<file path="src/rtl/bmd_axist_cc_arbiter.sv">
// Packet-atomic round-robin arbiter merging two CC AXI-Stream completion sources
// into one 512b stream, with a 2-entry output FIFO that breaks the tready path.
module bmd_axist_cc_arbiter #(
   parameter int unsigned DATA_W = 512,
   parameter int unsigned KEEP_W = 16,
   parameter int unsigned USER_W = 81,
   parameter int unsigned CNT_W  = 16
) (
   input  logic              user_clk,
   input  logic              user_reset,
   input  logic [DATA_W-1:0] s_axis_cc0_tdata,
   input  logic [KEEP_W-1:0] s_axis_cc0_tkeep,
   input  logic [USER_W-1:0] s_axis_cc0_tuser,
   input  logic              s_axis_cc0_tlast,
   input  logic              s_axis_cc0_tvalid,
   output logic              s_axis_cc0_tready,
   input  logic [DATA_W-1:0] s_axis_cc1_tdata,
   input  logic [KEEP_W-1:0] s_axis_cc1_tkeep,
   input  logic [USER_W-1:0] s_axis_cc1_tuser,
   input  logic              s_axis_cc1_tlast,
   input  logic              s_axis_cc1_tvalid,
   output logic              s_axis_cc1_tready,
   output logic [DATA_W-1:0] m_axis_cc_tdata,
   output logic [KEEP_W-1:0] m_axis_cc_tkeep,
   output logic [USER_W-1:0] m_axis_cc_tuser,
   output logic              m_axis_cc_tlast,
   output logic              m_axis_cc_tvalid,
   input  logic              m_axis_cc_tready,
   output logic [CNT_W-1:0]  pkt_cnt0,
   output logic [CNT_W-1:0]  pkt_cnt1,
   output logic              straddle_err
);

   // is_sop[1] position inside the packed CC tuser
   localparam int unsigned SOP1_BIT = 1;

   typedef enum logic [1:0] {IDLE, LOCK0, LOCK1} state_t;

   state_t            state;
   state_t            state_n;
   logic              rr_last;    // 1: req1 finished the last packet
   logic              mid_pkt;    // a packet of the granted source is in flight
   logic [1:0]        fifo_cnt;
   logic [1:0]        cnt_n;

   // second FIFO entry; the head entry is the m_axis_cc_* register set itself
   logic [DATA_W-1:0] tail_data;
   logic [KEEP_W-1:0] tail_keep;
   logic [USER_W-1:0] tail_user;
   logic              tail_last;

   logic              acc0;
   logic              acc1;
   logic              push;
   logic              pop;
   logic              sel1;
   logic [DATA_W-1:0] in_data;
   logic [KEEP_W-1:0] in_keep;
   logic [USER_W-1:0] in_user;
   logic              in_last;

   // handshakes and the granted source's beat
   always_comb begin
      acc0    = s_axis_cc0_tvalid & s_axis_cc0_tready;
      acc1    = s_axis_cc1_tvalid & s_axis_cc1_tready;
      push    = acc0 | acc1;
      pop     = m_axis_cc_tvalid & m_axis_cc_tready;
      sel1    = (state == LOCK1);
      in_data = sel1 ? s_axis_cc1_tdata : s_axis_cc0_tdata;
      in_keep = sel1 ? s_axis_cc1_tkeep : s_axis_cc0_tkeep;
      in_user = sel1 ? s_axis_cc1_tuser : s_axis_cc0_tuser;
      in_last = sel1 ? s_axis_cc1_tlast : s_axis_cc0_tlast;
   end

   // FIFO occupancy after this cycle's push/pop
   always_comb begin
      cnt_n = fifo_cnt;
      if (push && !pop)
         cnt_n = fifo_cnt + 2'd1;
      else if (!push && pop)
         cnt_n = fifo_cnt - 2'd1;
   end

   // grant selection; a lock is released only at a packet boundary
   always_comb begin
      state_n = state;
      case (state)
         IDLE: begin
            if (s_axis_cc0_tvalid && s_axis_cc1_tvalid)
               state_n = rr_last ? LOCK0 : LOCK1;
            else if (s_axis_cc0_tvalid)
               state_n = LOCK0;
            else if (s_axis_cc1_tvalid)
               state_n = LOCK1;
         end
         LOCK0: begin
            if (acc0 && s_axis_cc0_tlast) begin
               if (s_axis_cc1_tvalid)      state_n = LOCK1;
               else if (s_axis_cc0_tvalid) state_n = LOCK0;
               else                        state_n = IDLE;
            end else if (!mid_pkt && !s_axis_cc0_tvalid) begin
               // parked between packets with nothing pending from the owner
               state_n = s_axis_cc1_tvalid ? LOCK1 : IDLE;
            end
         end
         LOCK1: begin
            if (acc1 && s_axis_cc1_tlast) begin
               if (s_axis_cc0_tvalid)      state_n = LOCK0;
               else if (s_axis_cc1_tvalid) state_n = LOCK1;
               else                        state_n = IDLE;
            end else if (!mid_pkt && !s_axis_cc1_tvalid) begin
               state_n = s_axis_cc0_tvalid ? LOCK0 : IDLE;
            end
         end
         default: state_n = IDLE;
      endcase
   end

   // state, registered handshakes, FIFO storage, counters and error flag
   always_ff @(posedge user_clk or posedge user_reset) begin
      if (user_reset) begin
         state             <= IDLE;
         rr_last           <= 1'b1;
         mid_pkt           <= 1'b0;
         fifo_cnt          <= 2'd0;
         s_axis_cc0_tready <= 1'b0;
         s_axis_cc1_tready <= 1'b0;
         m_axis_cc_tvalid  <= 1'b0;
         m_axis_cc_tdata   <= '0;
         m_axis_cc_tkeep   <= '0;
         m_axis_cc_tuser   <= '0;
         m_axis_cc_tlast   <= 1'b0;
         tail_data         <= '0;
         tail_keep         <= '0;
         tail_user         <= '0;
         tail_last         <= 1'b0;
         pkt_cnt0          <= '0;
         pkt_cnt1          <= '0;
         straddle_err      <= 1'b0;
      end else begin
         state             <= state_n;
         fifo_cnt          <= cnt_n;
         s_axis_cc0_tready <= (state_n == LOCK0) && (cnt_n != 2'd2);
         s_axis_cc1_tready <= (state_n == LOCK1) && (cnt_n != 2'd2);
         m_axis_cc_tvalid  <= (cnt_n != 2'd0);

         if (acc0 && s_axis_cc0_tlast) begin
            rr_last  <= 1'b0;
            pkt_cnt0 <= pkt_cnt0 + CNT_W'(1);
         end
         if (acc1 && s_axis_cc1_tlast) begin
            rr_last  <= 1'b1;
            pkt_cnt1 <= pkt_cnt1 + CNT_W'(1);
         end
         if (push) begin
            mid_pkt <= ~in_last;
            if (in_user[SOP1_BIT])
               straddle_err <= 1'b1;
         end

         if (pop) begin
            if (push && (fifo_cnt == 2'd1)) begin
               m_axis_cc_tdata <= in_data;
               m_axis_cc_tkeep <= in_keep;
               m_axis_cc_tuser <= in_user;
               m_axis_cc_tlast <= in_last;
            end else begin
               m_axis_cc_tdata <= tail_data;
               m_axis_cc_tkeep <= tail_keep;
               m_axis_cc_tuser <= tail_user;
               m_axis_cc_tlast <= tail_last;
            end
         end else if (push) begin
            if (fifo_cnt == 2'd0) begin
               m_axis_cc_tdata <= in_data;
               m_axis_cc_tkeep <= in_keep;
               m_axis_cc_tuser <= in_user;
               m_axis_cc_tlast <= in_last;
            end else begin
               tail_data <= in_data;
               tail_keep <= in_keep;
               tail_user <= in_user;
               tail_last <= in_last;
            end
         end
      end
   end

endmodule

</file>
<file path="config.mk">
export PLATFORM = ihp-sg13g2
export DESIGN_NAME = bmd_axist_cc_arbiter
export DESIGN_NICKNAME = d
export VERILOG_FILES = /design/src/rtl/bmd_axist_cc_arbiter.sv
export SDC_FILE = /design/constraint.sdc
export NUM_CORES = 2
export LEC_CHECK = 0
export BUFFER_PORTS_ARGS = -buffer_cell sg13g2_buf_2
export CAP_MARGIN = 20
export CORE_AREA = 20 20 622 625
export DETAILED_ROUTE_END_ITERATION = 7
export DIE_AREA = 0 0 642 645
export HOLD_SLACK_MARGIN = 0.02
export PLACE_DENSITY = 0.56
export REMOVE_ABC_BUFFERS = 1
export SLEW_MARGIN = 20
export SYNTH_ARGS = -nofsm -noshare
export SYNTH_HDL_FRONTEND = slang
export SYNTH_SLANG_ARGS = --single-unit
export TNS_END_PERCENT = 30
</file>
<file path="constraint.sdc">
create_clock -name user_clk -period 49.2 [get_ports user_clk]
set_input_delay 14.76 -clock user_clk [delete_from_list [all_inputs] [get_ports user_clk]]
set_output_delay 14.76 -clock user_clk [all_outputs]
set_load 0.02 [all_outputs]
</file>
# Yosys cells after proc, flatten, opt, wreduce, memory -nomap -nowiden

Cells that the tools add are included.

Flip-flop bits (word level): 1,262
Bits of input ports: 1,225
Output and inout bits: 646
Logic and storage cells: 96

Add/subtract/negate cells: 4
Equality and inequality tests: 6
Multiplexer cells: 37
Bitwise operators: 7
Reduce and logical (&&, ||, !) cells: 24

Operators by type and width:

| cell                                                               | number |
|---|---|
| 512-bit two-way mux                                                | 5 |
| 81-bit two-way mux                                                 | 5 |
| 16-bit two-way mux                                                 | 5 |
| 16-bit by 1-bit adder with 16-bit output, second input constant    | 2 |
| 2-bit two-way mux                                                  | 13 |
| 1-bit logical AND                                                  | 10 |
| 1-bit two-way mux                                                  | 8 |
| 2-bit nonzero test                                                 | 4 |
| 2-bit by 1-bit == test with 1-bit output, second input constant    | 3 |
| 2-bit one-hot mux with 3 select lines                              | 1 |
| 1-bit logical NOT                                                  | 5 |
| 2-bit == test, second input constant                               | 2 |
| 2-bit logical NOT                                                  | 2 |
| 2-bit AND reduction                                                | 2 |
| 1-bit AND                                                          | 3 |
| 1-bit NOT                                                          | 3 |
| 3-bit AND reduction                                                | 1 |
| 2-bit by 1-bit adder with 2-bit output, second input constant      | 1 |
| 2-bit inequality test, second input constant                       | 1 |
| 2-bit by 1-bit subtractor with 2-bit output, second input constant | 1 |
| 1-bit bitwise OR                                                   | 1 |

# Longest topological paths before layout

Word-level depth: 8
Depth in mapped cells: 10
Gate-level depth less buffers: 4

# Least setup slack after synthesis

No wires, ideal clock.

Path type: input port to flip-flop
Start point: input port s_axis_cc0_tvalid
End point: register m_axis_cc_tuser[1]
Setup time: 0.122 ns
Data arrival time: 15.751 ns
Data required time: 49.078 ns
Setup slack: 33.327 ns
Stages: 10
Cell sequence: buf_16 > a22oi_1 > buf_8 > o21ai_1 > buf_8 > buf_16 > buf_16 > buf_8 > mux2_1 > mux2_1

Cells in the longest elaborated chain, start to end: 5

RTL lines:

| item                   | RTL line | RTL |
|---|---|---|
| start: declaration     | 15       | `input logic s_axis_cc0_tvalid,` |
| 1-bit AND *            | 64       | `acc0 = s_axis_cc0_tvalid & s_axis_cc0_tready;` |
| 1-bit bitwise OR *     | 66       | `push = acc0 \| acc1;` |
| 1-bit logical AND      | 162      | `if (push && (fifo_cnt == 2'd1)) begin` |
| 81-bit two-way mux     | 162      |  |
| 81-bit two-way mux     | 161      | `if (pop) begin` |
| end signal: assignment | 165      | `m_axis_cc_tuser <= in_user;` |
| end signal: assignment | 170      | `m_axis_cc_tuser <= tail_user;` |
| end signal: assignment | 177      | `m_axis_cc_tuser <= in_user;` |
| end: declaration       | 25       | `output logic [USER_W-1:0] m_axis_cc_tuser,` |

Mark *: on every way between the ends. The rest lies on a longest branch, timed or not.
A chain may end at the register's enable or synchronous reset.

# Worst setup path after layout

Start point: input port s_axis_cc0_tvalid
End point: register m_axis_cc_tdata[177]

Cells in the longest elaborated chain, start to end: 5

RTL lines:

| item                   | RTL line | RTL |
|---|---|---|
| 1-bit AND *            | 64       |  |
| 1-bit bitwise OR *     | 66       |  |
| 1-bit logical AND      | 162      |  |
| 512-bit two-way mux    | 162      |  |
| 512-bit two-way mux    | 161      |  |
| end signal: assignment | 163      | `m_axis_cc_tdata <= in_data;` |
| end signal: assignment | 168      | `m_axis_cc_tdata <= tail_data;` |
| end signal: assignment | 175      | `m_axis_cc_tdata <= in_data;` |
| end: declaration       | 23       | `output logic [DATA_W-1:0] m_axis_cc_tdata,` |

Marked as above.

==> flow_metrics.py <==
metrics = {
    "drt": {
        "via_per_inst": 6.47,
        "ant_nets": 0,
        "dr.pass1.iters": 4,
        "num_vias": 42100,
        "routedWlPerCell_um": 53.4,
        "drt-initial-drc-count": 1962,
        "route.detailed.drc": 0,
        "wl_um": 348000,
    },
    "yosys": {
        "yosysSeqAreaShare_pct": 55.1,
        "synth.ff_latch_count": 1262,
        "syn_inst": 4137,
        "synth_top_area_cell": "dfrbpq_1",
        "synth_cell_type_count": 31,
        "ys_top_cells_by_count": "2441 x mux2_1, 1262 x dfrbpq_1, 111 x buf_2",
        "synth_warnings": 1,
        "synth_area_leaders": "dfrbpq_1 55%, mux2_1 39%, buf_8 1.9%",
        "post-synth-top-count-cell": "mux2_1",
        "netlist_area_um2": 112000,
        "yosysTopAreaCellShare_pct": 55.1,
        "synthFlopType": "dfrbpq_1",
        "synth.avg_cell_area_um2": 27.1,
    },
    "timing": {
        "fin_crit_ns": 17.52,
        "finalSetupTns_ns": 0,
        "tightestPinTransition_ns": 0.562,
        "rsz0062_at_grt": "false",
        "skew_ns": 0.0179,
        "drv_fanout": 1,
        "fmax_mhz": 57.1,
        "setup_viol": 0,
        "layout_worst_path_cycle_share_pct": 35.6,
        "hold_viol": 0,
        "relSlewSlack_pct": 77.6,
        "fin_ws_ns": 31.68,
        "slew_viol_final": 0,
    },
    "clock_tree": {
        "clk_path_buf_depth": 4,
        "htreeDepth": 5,
        "cts_made_buffers": 207,
        "path_clk_slew_ns": 0.02,
        "cts.sinks": 1262,
        "tritoncts": "done",
        "cts_resized": 0,
        "clkLatencyLatePin_ns": 0.46,
        "hold_buffers": 0,
        "cts_setup_buffers": 0,
        "cts_root_buf": "buf_16",
    },
    "setup_path": {
        "worstPathArrival_ns": 17.84,
        "slowest_stage": "o21ai_1",
        "r2r_slack_ns": 45.86,
        "r2r_end": "m_axis_cc_tdata[177]$_DFFE_PP0P_",
        "r2r_cells": 12,
        "end_kind": "flop",
        "r2r_start": "s_axis_cc0_tready$_DFF_PP0_",
        "path_cells": "buf_2 > a22oi_1 > o21ai_1 > buf_1 > buf_1 > buf_1 > buf_1 > buf_1 > buf_1 > buf_1 > buf_1 > mux2_1 > mux2_1",
        "startpoint_type": "input pin",
        "max_stage_delay_ns": 0.49,
        "worstPathRequired_ns": 49.52,
        "crit_top_cell": "buf_1",
        "cp_max_fo": 8,
        "critical_path_class": "input pin to flop",
    },
    "power_and_ir_drop": {
        "power_leakage_nw": 15100,
        "vdd_drop_max_mv": 0.358,
        "powerDensity_nw_per_um2": 34.4,
    },
    "die": {
        "die_height_um": 645,
        "ios": 1871,
        "nWellTaps": 0,
        "die_w_um": 642,
        "num_rows": 159,
        "initial_core_util_pct": 31.1,
        "core_um2": 361000,
        "fp.dieArea_um2": 414000,
    },
    "placed_design": {
        "dp_cells": 6302,
        "dpl.hpwl_um": 296000,
        "globalplace.congestion": 0.686,
        "port_buffers": 1870,
        "place_ws_ns": 31.14,
    },
    "global_routing": {
        "globalRouteOverflowTotal": 0,
        "grt_pass1_wl_um": 463000,
        "antenna_found_initial": 62,
        "grt_max_degree": 17,
        "grt_pass1_vias": 47100,
        "grt_util_all_layers_pct": 10.4,
    },
    "status": {
        "status": "finished, violations left",
        "violations": "fanout limit",
    },
    "layout": {
        "layoutNonFillerInstCount": 6515,
        "layout.nets": 7736,
        "area_growth_pct": 23.2,
        "drive_above_1_share_pct": 32.0,
    },
    "job": {
        "drv_cap": 0,
    },
    "hold_path": {
        "hp-class": "flop to flop",
        "min_to": "pkt_cnt1[15]$_DFFE_PP0P_",
        "min_path_cells": 1,
        "worstHoldStart": "pkt_cnt1[15]$_DFFE_PP0P_",
    },
}
-- how the worst max path moves through the flow --
stage / depth (start not counted) / startpoint / to / slack (ns)
detailed placement: 13 / s_axis_cc0_tvalid / m_axis_cc_tdata[177]$_DFFE_PP0P_ / 31.14
CTS: 13 / s_axis_cc0_tvalid / m_axis_cc_tdata[424]$_DFFE_PP0P_ / 31.76
global placement: 13 / s_axis_cc0_tvalid / m_axis_cc_tdata[267]$_DFFE_PP0P_ / 31.27
floorplan: 4 / s_axis_cc0_tvalid / m_axis_cc_tdata[0]$_DFFE_PP0P_ / 10.11
global route: 13 / s_axis_cc0_tvalid / m_axis_cc_tdata[177]$_DFFE_PP0P_ / 31.54
finish: 13 / s_axis_cc0_tvalid / m_axis_cc_tdata[177]$_DFFE_PP0P_ / 31.68
-- registers in the layout, summed over array words and instances, names as in the netlist, 2 cells and up --
name / flops
fifo_cnt: 2
m_axis_cc_tdata: 512
m_axis_cc_tkeep: 16
m_axis_cc_tuser: 81
pkt_cnt0: 16
pkt_cnt1: 16
state: 2
tail_data: 512
tail_keep: 16
tail_user: 81
-- area by class of cell --
| cell class | count | area (um^2) |
|---|---|---|
| multi-input combinational | 2559 | 45600 |
| timing repair buffer | 2474 | 21300 |
| inverter | 7 | 38.1 |
| clock inverter | 2 | 10.9 |
| fill | 21600 | 223000 |
| antenna | 2 | 10.9 |
| sequential | 1262 | 61800 |
| clock buffer | 209 | 9480 |
-- worst max-delay path, delay by kind of cell --
family	cells	cell delay, ns
buffers and inverters	9	2.09
multiplexers	2	0.33
AO/OA/AOI/OAI	2	0.64
-- kinds of logic after synthesis --
group / share of synthesized area [%]
XOR/XNOR: 0.453
buffers and inverters: 4.30
multiplexers: 39.5
AND/OR/NAND/NOR: 0.622
AO/OA/AOI/OAI: 0.0969
flip-flops: 55.1
-- metrics by stage --
step / power (mW) / util (%) / hold slack [ns] / instance area (um^2)
finish: 4.76 / 38.3 / 0.281 / 138000
global route: 4.94 / 38.3 / 0.290 / 138000
CTS: 4.78 / 38.3 / 0.283 / 138000
detailed placement: 3.83 / 35.6 / 0.275 / 129000
global placement: 3.81 / 35.6 / 0.275 / 129000
floorplan: 5.53 / - / 0.272 / 107000
-- where the power goes --
group / total (mW) / internal [mW] / switching [mW]
clock network: 0.955 / 0.618 / 0.323
registers: 2.27 / 2.10 / 0.173
logic: 1.54 / 0.825 / 0.712
total: 4.76 / 3.54 / 1.21
-- cell usage in the layout (no fill, tap or decap) --
| master | synthesis | final |
|---|---|---|
| and3_1 | 3 | 3 |
| nand2b_1 | 5 | 5 |
| mux2_1 | 2441 | 2441 |
| a221oi_1 | 1 | 1 |
| and4_1 | 4 | 4 |
| nor2_1 | 9 | 9 |
| nand3b_1 | 1 | 1 |
| xnor2_1 | 28 | 28 |
| a21oi_1 | 2 | 2 |
| or2_1 | 1 | 1 |
| nand2_2 | 2 | 2 |
| buf_1 | 14 | 604 |
| nand3_1 | 11 | 11 |
| nand2b_2 | 1 | 1 |
| o21ai_1 | 6 | 6 |
| a22oi_1 | 2 | 2 |
| xor2_1 | 7 | 7 |
| and2_1 | 6 | 6 |
| nand2_1 | 9 | 9 |
| or3_1 | 1 | 1 |
| antennanp | 0 | 2 |
| inv_1 | 7 | 9 |
| nand4_1 | 8 | 8 |
| nor2b_1 | 3 | 3 |
| dfrbpq_1 | 1262 | 1262 |
| nor3_1 | 5 | 5 |
| buf_16 | 6 | 209 |
| nor3_2 | 1 | 1 |
| buf_2 | 111 | 1870 |
| and3_2 | 2 | 2 |
-- layer usage --
metal / track usage (%) / wire length (um)
Metal2: 24.0 / 178000
Metal3: 18.0 / 164000
Metal4: 0.0395 / 4470
Metal5: 0.0186 / 840
(Power assumes the default switching activity.)
